<file path="config.mk">
export PLATFORM = asap7
export DESIGN_NAME = spi_slave_mode
export DESIGN_NICKNAME = d
export VERILOG_FILES = /design/src/rtl/spi_slave_mode_pkg.sv /design/src/rtl/spi_slave_mode_sync_edge.sv /design/src/rtl/spi_slave_mode.sv
export SDC_FILE = /design/constraint.sdc
export NUM_CORES = 1
export LEC_CHECK = 0
export CAP_MARGIN = 15
export CORE_UTILIZATION = 62
export CORNER = WC
export DETAILED_ROUTE_END_ITERATION = 12
export DONT_BUFFER_PORTS = 1
export PLACE_DENSITY = 0.88
export SLEW_MARGIN = 20
export SYNTH_ARGS = -nofsm -noshare
export SYNTH_HDL_FRONTEND = slang
export SYNTH_SLANG_ARGS = --single-unit
</file>
<file path="constraint.sdc">
# times in ps, capacitances in fF
create_clock -name clk -period 520 [get_ports clk]
set_input_delay 130 -clock clk [delete_from_list [all_inputs] [get_ports clk]]
set_output_delay 130 -clock clk [all_outputs]
set_load 10 [all_outputs]
</file>
<file path="src/rtl/spi_slave_mode_pkg.sv">
// Shared types and helpers for the SPI slave: FSM state encoding and
// the CPOL/CPHA to sample-edge mapping.
package spi_slave_mode_pkg;

  typedef enum logic [1:0] {
    IDLE  = 2'd0,
    LOAD  = 2'd1,
    SHIFT = 2'd2
  } spi_state_e;

  // Modes 0 and 3 sample on the rising SCLK edge, modes 1 and 2 on the falling edge.
  function automatic bit sample_on_rise(input int cpol, input int cpha);
    return (cpol != 0) == (cpha != 0);
  endfunction

endpackage

</file>
<file path="src/rtl/spi_slave_mode_sync_edge.sv">
// Multi-flop synchroniser for one asynchronous pin with rise/fall pulses
// on the synchronised level. Resets to the pin's idle level so no edge is seen at reset.
module spi_sync_edge
  import spi_slave_mode_pkg::*;
#(
  parameter int SYNC_STAGES = 2,
  parameter bit IDLE_VAL    = 1'b0
) (
  input  logic clk,
  input  logic rst_n,
  input  logic d,
  output logic q,
  output logic rise,
  output logic fall
);

  logic [SYNC_STAGES-1:0] sync;
  logic                   prev;

  always_ff @(posedge clk or negedge rst_n) begin
    if (!rst_n) begin
      sync <= {SYNC_STAGES{IDLE_VAL}};
      prev <= IDLE_VAL;
    end else begin
      sync <= {sync[SYNC_STAGES-2:0], d};
      prev <= sync[SYNC_STAGES-1];
    end
  end

  assign q    = sync[SYNC_STAGES-1];
  assign rise = q & ~prev;
  assign fall = ~q & prev;

endmodule

</file>
<file path="src/rtl/spi_slave_mode.sv">
// SPI slave for all four CPOL/CPHA modes with a one-word TX holding register,
// RX word strobe, underrun and truncated-frame reporting, all in the clk domain.
module spi_slave_mode
  import spi_slave_mode_pkg::*;
#(
  parameter int DATA_W      = 8,
  parameter int CPOL        = 0,
  parameter int CPHA        = 0,
  parameter int MSB_FIRST   = 1,
  parameter int SYNC_STAGES = 2
) (
  input  logic              clk,
  input  logic              rst_n,
  input  logic              sclk,
  input  logic              mosi,
  input  logic              ss_n,
  output logic              miso,
  output logic              miso_oe,
  input  logic [DATA_W-1:0] tx_data,
  input  logic              tx_valid,
  output logic              tx_ready,
  output logic [DATA_W-1:0] rx_data,
  output logic              rx_valid,
  output logic              tx_underrun,
  output logic              frame_err,
  output logic              busy
);

  localparam bit                SAMPLE_RISE = sample_on_rise(CPOL, CPHA);
  localparam int                CNT_W       = $clog2(DATA_W);
  localparam logic [CNT_W-1:0]  LAST_BIT    = CNT_W'(DATA_W - 1);

  spi_state_e              state;
  logic [CNT_W-1:0]        bit_cnt;
  logic [DATA_W-1:0]       hold_data;
  logic [DATA_W-1:0]       tx_shift;
  logic [DATA_W-1:0]       rx_shift;
  logic [SYNC_STAGES-1:0]  mosi_sync;

  logic sclk_q, sclk_rise, sclk_fall;
  logic ss_q, ss_rise, ss_fall;
  logic mosi_q;

  logic              ss_active, sclk_edge, sample_edge, shift_edge, last_bit;
  logic              do_load, capture;
  logic [DATA_W-1:0] load_word, load_shift, rx_next;

  function automatic logic first_bit(input logic [DATA_W-1:0] w);
    return (MSB_FIRST != 0) ? w[DATA_W-1] : w[0];
  endfunction

  function automatic logic [DATA_W-1:0] shift_out(input logic [DATA_W-1:0] w);
    return (MSB_FIRST != 0) ? {w[DATA_W-2:0], 1'b0} : {1'b0, w[DATA_W-1:1]};
  endfunction

  spi_sync_edge #(
    .SYNC_STAGES(SYNC_STAGES),
    .IDLE_VAL   (CPOL != 0)
  ) u_sclk_sync (
    .clk  (clk),
    .rst_n(rst_n),
    .d    (sclk),
    .q    (sclk_q),
    .rise (sclk_rise),
    .fall (sclk_fall)
  );

  spi_sync_edge #(
    .SYNC_STAGES(SYNC_STAGES),
    .IDLE_VAL   (1'b1)
  ) u_ss_sync (
    .clk  (clk),
    .rst_n(rst_n),
    .d    (ss_n),
    .q    (ss_q),
    .rise (ss_rise),
    .fall (ss_fall)
  );

  // mosi goes through the same depth as sclk so the sampled bit lines up with the edge.
  assign mosi_q = mosi_sync[SYNC_STAGES-1];

  always_comb begin
    ss_active   = ~ss_q;
    sclk_edge   = ss_active & (sclk_rise | sclk_fall);
    sample_edge = sclk_edge & (sclk_q == SAMPLE_RISE);
    shift_edge  = sclk_edge & (sclk_q != SAMPLE_RISE);
    last_bit    = (bit_cnt == LAST_BIT);
    do_load     = !ss_rise && ((state == LOAD) ||
                               ((state == SHIFT) && sample_edge && last_bit));
    load_word   = tx_ready ? '0 : hold_data;
    load_shift  = (CPHA == 0) ? shift_out(load_word) : load_word;
    capture     = tx_valid & tx_ready;
    rx_next     = (MSB_FIRST != 0) ? {rx_shift[DATA_W-2:0], mosi_q}
                                   : {mosi_q, rx_shift[DATA_W-1:1]};
  end

  // TX handshake: a word moves into the holding register on any cycle where
  // tx_valid && tx_ready; tx_ready is 1 exactly when the holding register is empty.
  always_ff @(posedge clk or negedge rst_n) begin
    if (!rst_n) begin
      state       <= IDLE;
      bit_cnt     <= '0;
      hold_data   <= '0;
      tx_shift    <= '0;
      rx_shift    <= '0;
      mosi_sync   <= '0;
      miso        <= 1'b0;
      miso_oe     <= 1'b0;
      busy        <= 1'b0;
      tx_ready    <= 1'b1;
      rx_data     <= '0;
      rx_valid    <= 1'b0;
      tx_underrun <= 1'b0;
      frame_err   <= 1'b0;
    end else begin
      mosi_sync   <= {mosi_sync[SYNC_STAGES-2:0], mosi};
      rx_valid    <= 1'b0;
      tx_underrun <= 1'b0;
      frame_err   <= 1'b0;

      // A load in the same cycle as a capture takes the old contents; the new word stays held.
      if (capture) begin
        hold_data <= tx_data;
        tx_ready  <= 1'b0;
      end else if (do_load) begin
        tx_ready  <= 1'b1;
      end
      if (do_load) begin
        tx_underrun <= tx_ready;
      end

      if (ss_rise) begin
        state     <= IDLE;
        busy      <= 1'b0;
        miso_oe   <= 1'b0;
        miso      <= 1'b0;
        bit_cnt   <= '0;
        rx_shift  <= '0;
        frame_err <= (state == SHIFT) && (bit_cnt != '0);
      end else begin
        case (state)
          IDLE: begin
            if (ss_fall) begin
              state   <= LOAD;
              busy    <= 1'b1;
              miso_oe <= 1'b1;
            end
          end
          LOAD: begin
            state    <= SHIFT;
            tx_shift <= load_shift;
            if (CPHA == 0) begin
              miso <= first_bit(load_word);
            end
          end
          SHIFT: begin
            if (sample_edge) begin
              if (last_bit) begin
                rx_data  <= rx_next;
                rx_valid <= 1'b1;
                bit_cnt  <= '0;
                rx_shift <= '0;
                tx_shift <= load_shift;
                if (CPHA == 0) begin
                  miso <= first_bit(load_word);
                end
              end else begin
                rx_shift <= rx_next;
                bit_cnt  <= bit_cnt + 1'b1;
              end
            end else if (shift_edge && !((CPHA == 0) && (bit_cnt == '0))) begin
              // In CPHA=0 the trailing edge after the last bit is skipped: bit 0 is already out.
              miso     <= first_bit(tx_shift);
              tx_shift <= shift_out(tx_shift);
            end
          end
          default: state <= IDLE;
        endcase
      end
    end
  end

endmodule

</file>
==> results.sh, run 1 <==
export IMPL_port_buffers=0
export IMPL_wl_m3_um=224
export IMPL_cts_setup_buffers=0
export IMPL_cts_tree="done"
export IMPL_grt_pass1_vias=1756
export IMPL_vdd_drop_max_mv=1.86
export IMPL_crit_arrival_ps=368
export IMPL_regToRegSetupSlack_ps=79
export IMPL_nets=263
export IMPL_drt_initial_drc_count=85
export IMPL_vias=1852
export IMPL_setup_tns_ps=0
export IMPL_clock_latency_ps=84
export IMPL_max_stage_delay_ps=138
export IMPL_via_per_inst=6.13
export IMPL_critPathSlowestCell="DFFASRHQNx1"
export IMPL_start_util=0.630
export IMPL_grt_use_m2=0.175
export IMPL_hp_class="primary input to register"
export IMPL_ys_types=29
export IMPL_coreArea_um2=49.7
export IMPL_routed_wl_um=452
export IMPL_routabilityCongestion=0.552
export IMPL_r2r_end="tx_shift[5]$_DFFE_PN0P_"
export IMPL_grt_total_usage=0.0734
export IMPL_diodes=0
export IMPL_fin_util=0.725
export IMPL_switching_share=0.374
export IMPL_cp_cell_sequence="INVx1, BUFx2"
export IMPL_cp_depth=2
export IMPL_rsz0062_at_grt="no"
export IMPL_m3_usage=0.143
export IMPL_post_cts_resized=0
export IMPL_nFillCells=246
export IMPL_grt_pass1_wl_um=762
export IMPL_finalCriticalPeriod_ps=498
export IMPL_synth_seq_area_share=0.594
export IMPL_io_pins=29
export IMPL_cts_htree_levels=2
export IMPL_slew_viol_final=0
export IMPL_die_w_um=9.10
export IMPL_setup_viol=0
export IMPL_overflow=0
export IMPL_min_path_cells=0
export IMPL_drt_pre_antenna_iters=2
export IMPL_min_delay_start="ss_n"
export IMPL_cts_inserted_buffers=5
export IMPL_rr_worst_depth=5
export IMPL_pwr_share_seq=0.508
export IMPL_cp_num_buf_inv=2
export IMPL_grt_use_m4=0.0288
export IMPL_p_clk_frac=0.189
export IMPL_drcViolationCount=0
export IMPL_dr_wl_m4_um=55
export IMPL_combPwrFrac=0.303
export IMPL_leakage_uw=0.303
export IMPL_top_usage_layer="M2"
export IMPL_clockBufferDepth=2
export IMPL_critPathLaunchType="register"
export IMPL_internal_power_uw=125
export IMPL_avgSynthCellArea_um2=0.165
export IMPL_post_route_period_util=0.957
export IMPL_critPathCaptureType="output port"
export IMPL_p_switching_uw=74.7
export IMPL_avgRoutedWirePerCell_um=1.50
export IMPL_finClkSkew_ps=10.2
export IMPL_area_growth_pct=15.1
export IMPL_critical_path_top_delay_family="buffers and inverters"
export IMPL_place_hpwl_um=331
export IMPL_fp_dieH_um=9.10
export IMPL_timing_rr_start="state[1]$_DFFE_PN0P_"
export IMPL_path_clk_slew_ps=63
export IMPL_netlist_area_um2=31.3
export IMPL_worst_pin_slew_ps=168
export IMPL_wl_m2_um=157
export IMPL_cts_sinks=49
export IMPL_critical_path_class="register to output port"
export IMPL_cap_violations=0
export IMPL_cts_root_buf="BUFx2"
export IMPL_die_area_um2=82.8
export IMPL_cp_max_fo=7
export IMPL_synth_seq_cells=49
export IMPL_fmax_ghz=2.01
export IMPL_drive_gt1_frac=0.184
export IMPL_fin_cells=302
export IMPL_p_per_area_nw_per_um2=5560
export IMPL_ant_nets=0
export IMPL_max_slew_margin=0.476
export IMPL_syn_inst=189
export IMPL_dp_cells=288
export IMPL_hold_end="u_ss_sync.sync[0]$_DFF_PN1_"
export IMPL_ys_warn_count=1
export IMPL_rows=26
export IMPL_hold_viol_final=0
export IMPL_cp_required_ps=390
export IMPL_grt_max_degree=36
export IMPL_outcome="finished, final reports clean"
==> layer usage <==
| metal | up-vias | share of wire |
|---|---|---|
| M1 | 698 | - |
| M2 | 1019 | 0.35 |
| M3 | 113 | 0.50 |
| M4 | 22 | 0.12 |
| M5 | 0 | 0.031 |
| M6 | 0 | 0 |
| M7 | - | 0 |
==> layout make-up <==
cell class | count | area [um^2] | share of cell area
Inverter | 32 | 1.47 | 0.0409
Timing Repair Buffer | 10 | 0.991 | 0.0276
Tie cell | 49 | 2.14 | 0.0596
Clock buffer | 6 | 0.437 | 0.0122
Sequential cell | 49 | 18.6 | 0.516
Clock inverter | 2 | 0.175 | 0.00486
Multi-Input combinational cell | 102 | 10.7 | 0.297
Tap cell | 52 | 1.52 | 0.0421
==> cells in the mapped netlist <==
cell type	instances	area, um^2
DFFASRHQNx1	49	18.6
INVx1	29	1.27
NAND2x1	18	1.57
AO21x1	10	0.875
AND3x1	9	0.787
OA21x2	9	0.919
OR3x1	9	0.787
AOI21x1	7	0.816
OA211x2	7	0.816
OAI22x1	7	1.02
AND2x2	4	0.350
NOR2x1	4	0.350
BUFx2	3	0.219
OAI21x1	3	0.350
OR2x2	3	0.262
AND4x1	2	0.204
BUFx6f	2	0.292
INVx2	2	0.117
OR5x1	2	0.233
AND5x2	1	0.292
AO221x1	1	0.146
AO22x1	1	0.131
AO32x1	1	0.117
AOI221x1	1	0.204
INVx4	1	0.0875
OR4x1	1	0.102
TIEHIx1	1	0.0437
XNOR2x1	1	0.175
XNOR2x2	1	0.160
==> cell families after synthesis <==
group           count (synthesis)  share of synthesized area
xor+xnor                        2                     0.0107
other cells                     1                    0.00140
flops                          49                      0.594
simple gates                   53                      0.158
buf+inv                        37                     0.0634
compound gates                 47                      0.172
==> registers in the layout, indices dropped and copies added, names as in the netlist, 2 cells and up <==
signal,cells
hold_data,8
rx_data,8
rx_shift,7
tx_shift,7
bit_cnt,3
mosi_sync,2
state,2
u_sclk_sync.sync,2
u_ss_sync.sync,2
==> worst max-delay path by stage <==
stage,startpoint,endpoint,slack [ps]
floorplan,u_sclk_sync.sync[1]$_DFF_PN0_,tx_shift[1]$_DFFE_PN0P_,88
global placement,state[1]$_DFFE_PN0P_,tx_shift[4]$_DFFE_PN0P_,101
detailed placement,u_sclk_sync.sync[1]$_DFF_PN0_,tx_shift[3]$_DFFE_PN0P_,90
CTS,tx_ready$_DFFE_PN1P_,tx_ready,21
global route,tx_ready$_DFFE_PN1P_,tx_ready,8
finish,tx_ready$_DFFE_PN1P_,tx_ready,22
==> power by group through the flow <==
stage               sequential, uW  clock (uW)  combinational, uW
floorplan                      101           0               55.2
global placement               103           0               56.8
detailed placement             104           0               57.5
CTS                            102        38.3               59.5
global route                   102        40.6               63.8
finish                         102        37.7               60.5
==> worst register-to-register path, delay by kind of cell, from the launching register on <==
family / cells / stage delay [ps]
compound gates: 3 / 180
flops: 1 / 125
simple gates: 1 / 70
buf+inv: 1 / 38
==> timing repair <==
action,CTS,global route
endpoints found under the setup margin,0,0
endpoints found under the hold margin,35,2
hold buffers,2,2
==> layout by cell type, fill, tap and decap left out, types with 7 or more instances in the layout <==
cell type / Yosys / layout
OA21x2: 9 / 9
OA211x2: 7 / 7
AND3x1: 9 / 9
NAND2x1: 18 / 18
BUFx2: 3 / 14
OR3x1: 9 / 9
OAI22x1: 7 / 7
AO21x1: 10 / 10
TIEHIx1: 1 / 49
INVx1: 29 / 29
DFFASRHQNx1: 49 / 49
AOI21x1: 7 / 7
==> stage by stage <==
stage,total power [uW],instance area [um^2],hold slack (ps),setup WS (ps)
2_1_floorplan,156,33.4,67.2,88.2
3_3_place_gp,160,34.7,67.7,101
3_5_place_dp,161,34.7,68.3,90.4
4_1_cts,199,35.4,4.88,20.7
5_1_grt,207,36.0,0.0848,7.86
6_report,200,36.0,8.84,22.1
Note: power is estimated with default switching activity, not from simulation.
==> run 2, diff against run 1 <==
--- a/config.mk
+++ b/config.mk
@@ -12,2 +12,3 @@
 export DONT_BUFFER_PORTS = 1
+export GPL_ROUTABILITY_DRIVEN = 0
 export PLACE_DENSITY = 0.88
==> constraint.sdc (replaced) <==
# times in ps, capacitances in fF
create_clock -name clk -period 520 [get_ports clk]
set_input_delay 0 -clock clk [delete_from_list [all_inputs] [get_ports clk]]
set_output_delay 0 -clock clk [all_outputs]
set_load 10 [all_outputs]
==> run 2 against run 1 <==
Combinational power increased by 24%. Via count grew 15%. Routed wire length grew 21%. Non-clock buffer count is 42 higher. Clock power increased by 8.8%. Highest routed layer unchanged. Total power up 8.9%. Critical path depth is 4 higher. Worst hold slack worse by 6.0 ps. Global-route usage rose by 1.4 points. Critical endpoint is now hold_data[7]$_DFFE_PN0P_. Clock skew shrank 0.78 ps.
==> results.sh, run 2 (synthesis gave the netlist of run 1 again) <==
export IMPL_critPathLaunchType="register"
export IMPL_die_area_um2=82.8
export IMPL_cts_tree="done"
export IMPL_drt_initial_drc_count=32
export IMPL_slew_viol_final=0
export IMPL_nFillCells=226
export IMPL_drt_pre_antenna_iters=4
export IMPL_max_slew_margin=0.476
export IMPL_fp_dieH_um=9.10
export IMPL_cap_violations=0
export IMPL_overflow=0
export IMPL_final_cell_mix="55 x BUFx2, 49 x DFFASRHQNx1, 49 x TIEHIx1"
export IMPL_die_w_um=9.10
export IMPL_clockBufferDepth=2
export IMPL_register_area_um2=18.6
export IMPL_cts_htree_levels=2
export IMPL_critical_path_class="register to register"
export IMPL_cp_max_fo=7
export IMPL_setup_viol=0
export IMPL_rsz0062_at_grt="no"
export IMPL_coreArea_um2=49.7
export IMPL_top_regs="hold_data x8, rx_data x8"
export IMPL_multi_input_area_um2=10.7
export IMPL_finalCriticalPeriod_ps=453
export IMPL_path_clk_slew_ps=65
export IMPL_grt_pass1_wl_um=897
export IMPL_nets=305
export IMPL_cp_cell_sequence="INVx1, BUFx2, AND3x1, BUFx2, AO21x1, BUFx2"
export IMPL_layout_commonest_cell="BUFx2"
export IMPL_p_per_area_nw_per_um2=5590
export IMPL_cts_sinks=49
export IMPL_cts_inserted_buffers=5
export IMPL_crit_top_cell="BUFx2"
export IMPL_io_pins=29
export IMPL_vias=2125
export IMPL_fmax_ghz=2.21
export IMPL_finClkSkew_ps=9.41
export IMPL_rows=26
export IMPL_avgRoutedWirePerCell_um=1.59
export IMPL_grt_total_usage=0.0879
export IMPL_start_util=0.630
export IMPL_area_growth_pct=24.6
export IMPL_hp_class="primary input to asynchronous set/reset pin"
export IMPL_clock_latency_ps=84
export IMPL_leakage_uw=0.347
export IMPL_worst_pin_slew_ps=168
export IMPL_port_buffers=0
export IMPL_via_per_inst=6.20
export IMPL_hold_viol_final=0
export IMPL_cts_root_buf="BUFx2"
export IMPL_routed_wl_um=547
export IMPL_critPathCaptureType="register"
export IMPL_outcome="finished, final reports clean"
export IMPL_cts_setup_buffers=0
export IMPL_crit_arrival_ps=512
export IMPL_grt_max_degree=50
export IMPL_ant_nets=0
export IMPL_grt_pass1_vias=2043
export IMPL_place_hpwl_um=332
export IMPL_setup_tns_ps=0
export IMPL_critPathSlowestCell="DFFASRHQNx1"
export IMPL_cp_required_ps=580
export IMPL_fin_cells=343
export IMPL_drcViolationCount=0
export IMPL_vdd_drop_max_mv=1.51
export IMPL_dp_cells=288
export IMPL_max_stage_delay_ps=138
export IMPL_diodes=0
export IMPL_whs_ps=2.80
export IMPL_drive_gt1_frac=0.299
export IMPL_post_route_period_util=0.870
-- run 2: worst paths after layout --
kind	end	cells past startpoint	slack [ps]	startpoint
min reg2reg	mosi_sync[1]$_DFF_PN0_	1	67	mosi_sync[0]$_DFF_PN0_
max	hold_data[7]$_DFFE_PN0P_	6	67	tx_ready$_DFFE_PN1P_
min in group clk	hold_data[6]$_DFFE_PN0P_	5	8	tx_data[6]
max in group asynchronous	tx_ready$_DFFE_PN1P_	5	427	rst_n
max reg2reg	hold_data[7]$_DFFE_PN0P_	6	67	tx_ready$_DFFE_PN1P_
min	tx_shift[2]$_DFFE_PN0P_	5	3	rst_n
-- run 2: area by class of cell --
class	count	share of cell area
tap	52	0.0389
tie	49	0.0550
clock inverter	1	0.00187
multi-input combinational	102	0.274
inverter	32	0.0378
clock buffer	6	0.0146
timing repair buffer	52	0.101
sequential	49	0.477
-- run 2: power breakdown --
group | leakage [uW] | total (uW) | internal, uW | switching [uW]
sequential | 0.104 | 102 | 89.4 | 12.2
combinational | 0.233 | 74.9 | 33.7 | 41.0
clock | 0.0100 | 41.0 | 14.8 | 26.2
total | 0.347 | 218 | 138 | 79.5
-- run 2: repair_timing --
item                       in CTS  in global routing
hold endpoints to repair       61                  0
setup endpoints to repair       0                  0
hold buffers                   48                  0
-- run 2: critical path, delay by kind of cell (launching register included) --
family / cells / cell delay, ps
buf+inv: 4 / 207
simple gates: 1 / 59
compound gates: 1 / 24
flops: 1 / 138
-- run 2: routing by layer --
layer,up-vias,track usage,wire [um]
M3,166,0.188,291
M6,0,0,0
M7,-,0,0
M2,1153,0.182,169
M1,781,-,-
M4,25,0.0231,62
M5,0,0.0354,23
-- run 2: per-stage QoR --
stage / total power [uW] / util / instance area, um^2 / worst slack (ps)
3_3_place_gp: 160 / 0.698 / 34.7 / 101
3_5_place_dp: 161 / 0.698 / 34.7 / 89.4
6_report: 218 / 0.784 / 39.0 / 67.5
5_1_grt: 223 / 0.784 / 39.0 / 64.1
4_1_cts: 214 / 0.784 / 39.0 / 82.5
2_1_floorplan: 156 / - / 33.4 / 88.2
==> run 3, diff against run 2 <==
Settings changed: PLACE_DENSITY 0.88 to 0.83.
==> run 3 against run 2 <==
Utilization increased by 0.47 points. Count of clock-buffer cells in the layout up 2. First-iteration DRC count increased by 120%. Die area stayed put. Setup slack improved by 11 ps. Sequential power about the same. Clock power rose by 21%. Global-route usage fell by 0.40 points. Sequential cell count unchanged. Register-to-register slack improved by 11 ps. Routed wire length is 4.4% lower. Critical path type unchanged. Largest power group unchanged. Highest routed layer unchanged.
==> results.sh, run 3 (synthesis gave the netlist of run 1 again) <==
export IMPL_hp_class="primary input to register"
export IMPL_path_clk_slew_ps=62
export IMPL_internal_power_uw=147
export IMPL_max_slew_margin=0.478
export IMPL_final_cell_mix="54 x BUFx2, 49 x DFFASRHQNx1, 49 x TIEHIx1"
export IMPL_start_util=0.630
export IMPL_nets=304
export IMPL_max_stage_delay_ps=126
export IMPL_cts_root_buf="BUFx2"
export IMPL_top_regs="hold_data x8, rx_data x8"
export IMPL_leakage_uw=0.352
export IMPL_clock_latency_ps=83
export IMPL_drcViolationCount=0
export IMPL_critPathLaunchType="register"
export IMPL_p_clk_frac=0.220
export IMPL_drt_pre_antenna_iters=2
export IMPL_routed_wl_um=523
export IMPL_place_hpwl_um=325
export IMPL_wl_m2_um=178
export IMPL_post_route_period_util=0.850
export IMPL_nFillCells=251
export IMPL_cp_cell_sequence="INVx1, AND5x2, AOI221x1, OA211x2, AOI21x1"
export IMPL_die_w_um=9.10
export IMPL_hold_viol_final=0
export IMPL_cts_inserted_buffers=5
export IMPL_worst_pin_slew_ps=167
export IMPL_area_growth_pct=25.3
export IMPL_p_per_area_nw_per_um2=5760
export IMPL_drt_initial_drc_count=71
export IMPL_finalCriticalPeriod_ps=442
export IMPL_cap_violations=0
export IMPL_clockBufferDepth=2
export IMPL_critPathSlowestCell="DFFASRHQNx1"
export IMPL_rsz0062_at_grt="no"
export IMPL_p_switching_uw=78.1
export IMPL_avgRoutedWirePerCell_um=1.52
export IMPL_crit_arrival_ps=496
export IMPL_grt_pass1_vias=1919
export IMPL_cts_sinks=49
export IMPL_grt_pass1_wl_um=848
export IMPL_switching_share=0.346
export IMPL_finClkSkew_ps=8.78
export IMPL_overflow=0
export IMPL_via_per_inst=5.94
export IMPL_drive_gt1_frac=0.299
export IMPL_layout_commonest_cell="BUFx2"
export IMPL_dp_cells=287
export IMPL_min_path_cells=5
export IMPL_rows=26
export IMPL_grt_total_usage=0.0839
export IMPL_setup_viol=0
export IMPL_pwr_share_seq=0.453
export IMPL_io_pins=29
export IMPL_die_area_um2=82.8
export IMPL_port_buffers=0
export IMPL_cp_max_fo=8
export IMPL_coreArea_um2=49.7
export IMPL_ant_nets=0
export IMPL_cp_required_ps=574
export IMPL_combPwrFrac=0.327
export IMPL_fp_dieH_um=9.10
export IMPL_fin_cells=343
export IMPL_slew_viol_final=0
export IMPL_wl_m3_um=270
export IMPL_rr_worst_depth=5
export IMPL_vias=2036
export IMPL_dr_wl_m4_um=55
export IMPL_outcome="finished, final reports clean"
export IMPL_holdBufCountCts=48
export IMPL_cts_tree="done"
export IMPL_cts_htree_levels=2
export IMPL_diodes=0
export IMPL_critical_path_class="register to register"
export IMPL_vdd_drop_max_mv=1.48
export IMPL_grt_max_degree=50
export IMPL_cts_setup_buffers=0
export IMPL_fmax_ghz=2.26
export IMPL_setup_tns_ps=0
export IMPL_critPathCaptureType="register"
-- run 3: layout make-up --
class                      count  area [um^2]  share of cell area
tie                           49         2.14              0.0547
inverter                      32         1.47              0.0376
multi-input combinational    102         10.7               0.272
sequential                    49         18.6               0.474
clock buffer                   8        0.919              0.0234
timing repair buffer          51         3.89              0.0993
tap                           52         1.52              0.0387
-- run 3: power by group through the flow --
stage / clock network, uW / logic [uW] / registers (uW)
finish: 49.7 / 73.8 / 102
detailed placement: 0 / 57.2 / 104
CTS: 50.3 / 72.0 / 102
floorplan: 0 / 55.2 / 101
global placement: 0 / 56.5 / 104
global route: 52.3 / 77.2 / 103
-- run 3: metal layers --
layer | vias to the layer above | track usage | part of all wire
M5 | 0 | 0.0258 | 0.034
M2 | 1109 | 0.184 | 0.34
M1 | 781 | - | -
M7 | - | 0 | 0
M4 | 21 | 0.0293 | 0.11
M6 | 0 | 0 | 0
M3 | 125 | 0.172 | 0.52
-- run 3: stage by stage --
stage	util	instance area [um^2]	hold WS [ps]	power, uW	setup slack, ps
floorplan	-	33.4	-42.8	156	88.2
global placement	0.697	34.6	-35.2	160	97.5
detailed placement	0.697	34.6	-38.6	161	89.3
CTS	0.789	39.2	3.94	224	78.4
global route	0.789	39.2	2.70	233	65.1
finish	0.789	39.2	6.89	226	78.1
-- run 3: final timing paths --
path / end / startpoint / slack (ps)
max: tx_shift[7]$_DFFE_PN0P_ / state[1]$_DFFE_PN0P_ / 78
min: hold_data[3]$_DFFE_PN0P_ / tx_data[3] / 7
max reg2reg: tx_shift[7]$_DFFE_PN0P_ / state[1]$_DFFE_PN0P_ / 78
min reg2reg: mosi_sync[1]$_DFF_PN0_ / mosi_sync[0]$_DFF_PN0_ / 66
max in group asynchronous: u_ss_sync.sync[0]$_DFF_PN1_ / rst_n / 424
min in group asynchronous: hold_data[2]$_DFFE_PN0P_ / rst_n / 13
-- run 3: critical path, delay by kind of cell (launching register included) --
family                 cells  cell delay (ps)
buffers and inverters      1               37
DFF                        1              126
AOI/OAI and AO/OA          3              180
and+or+nand+nor            1               70
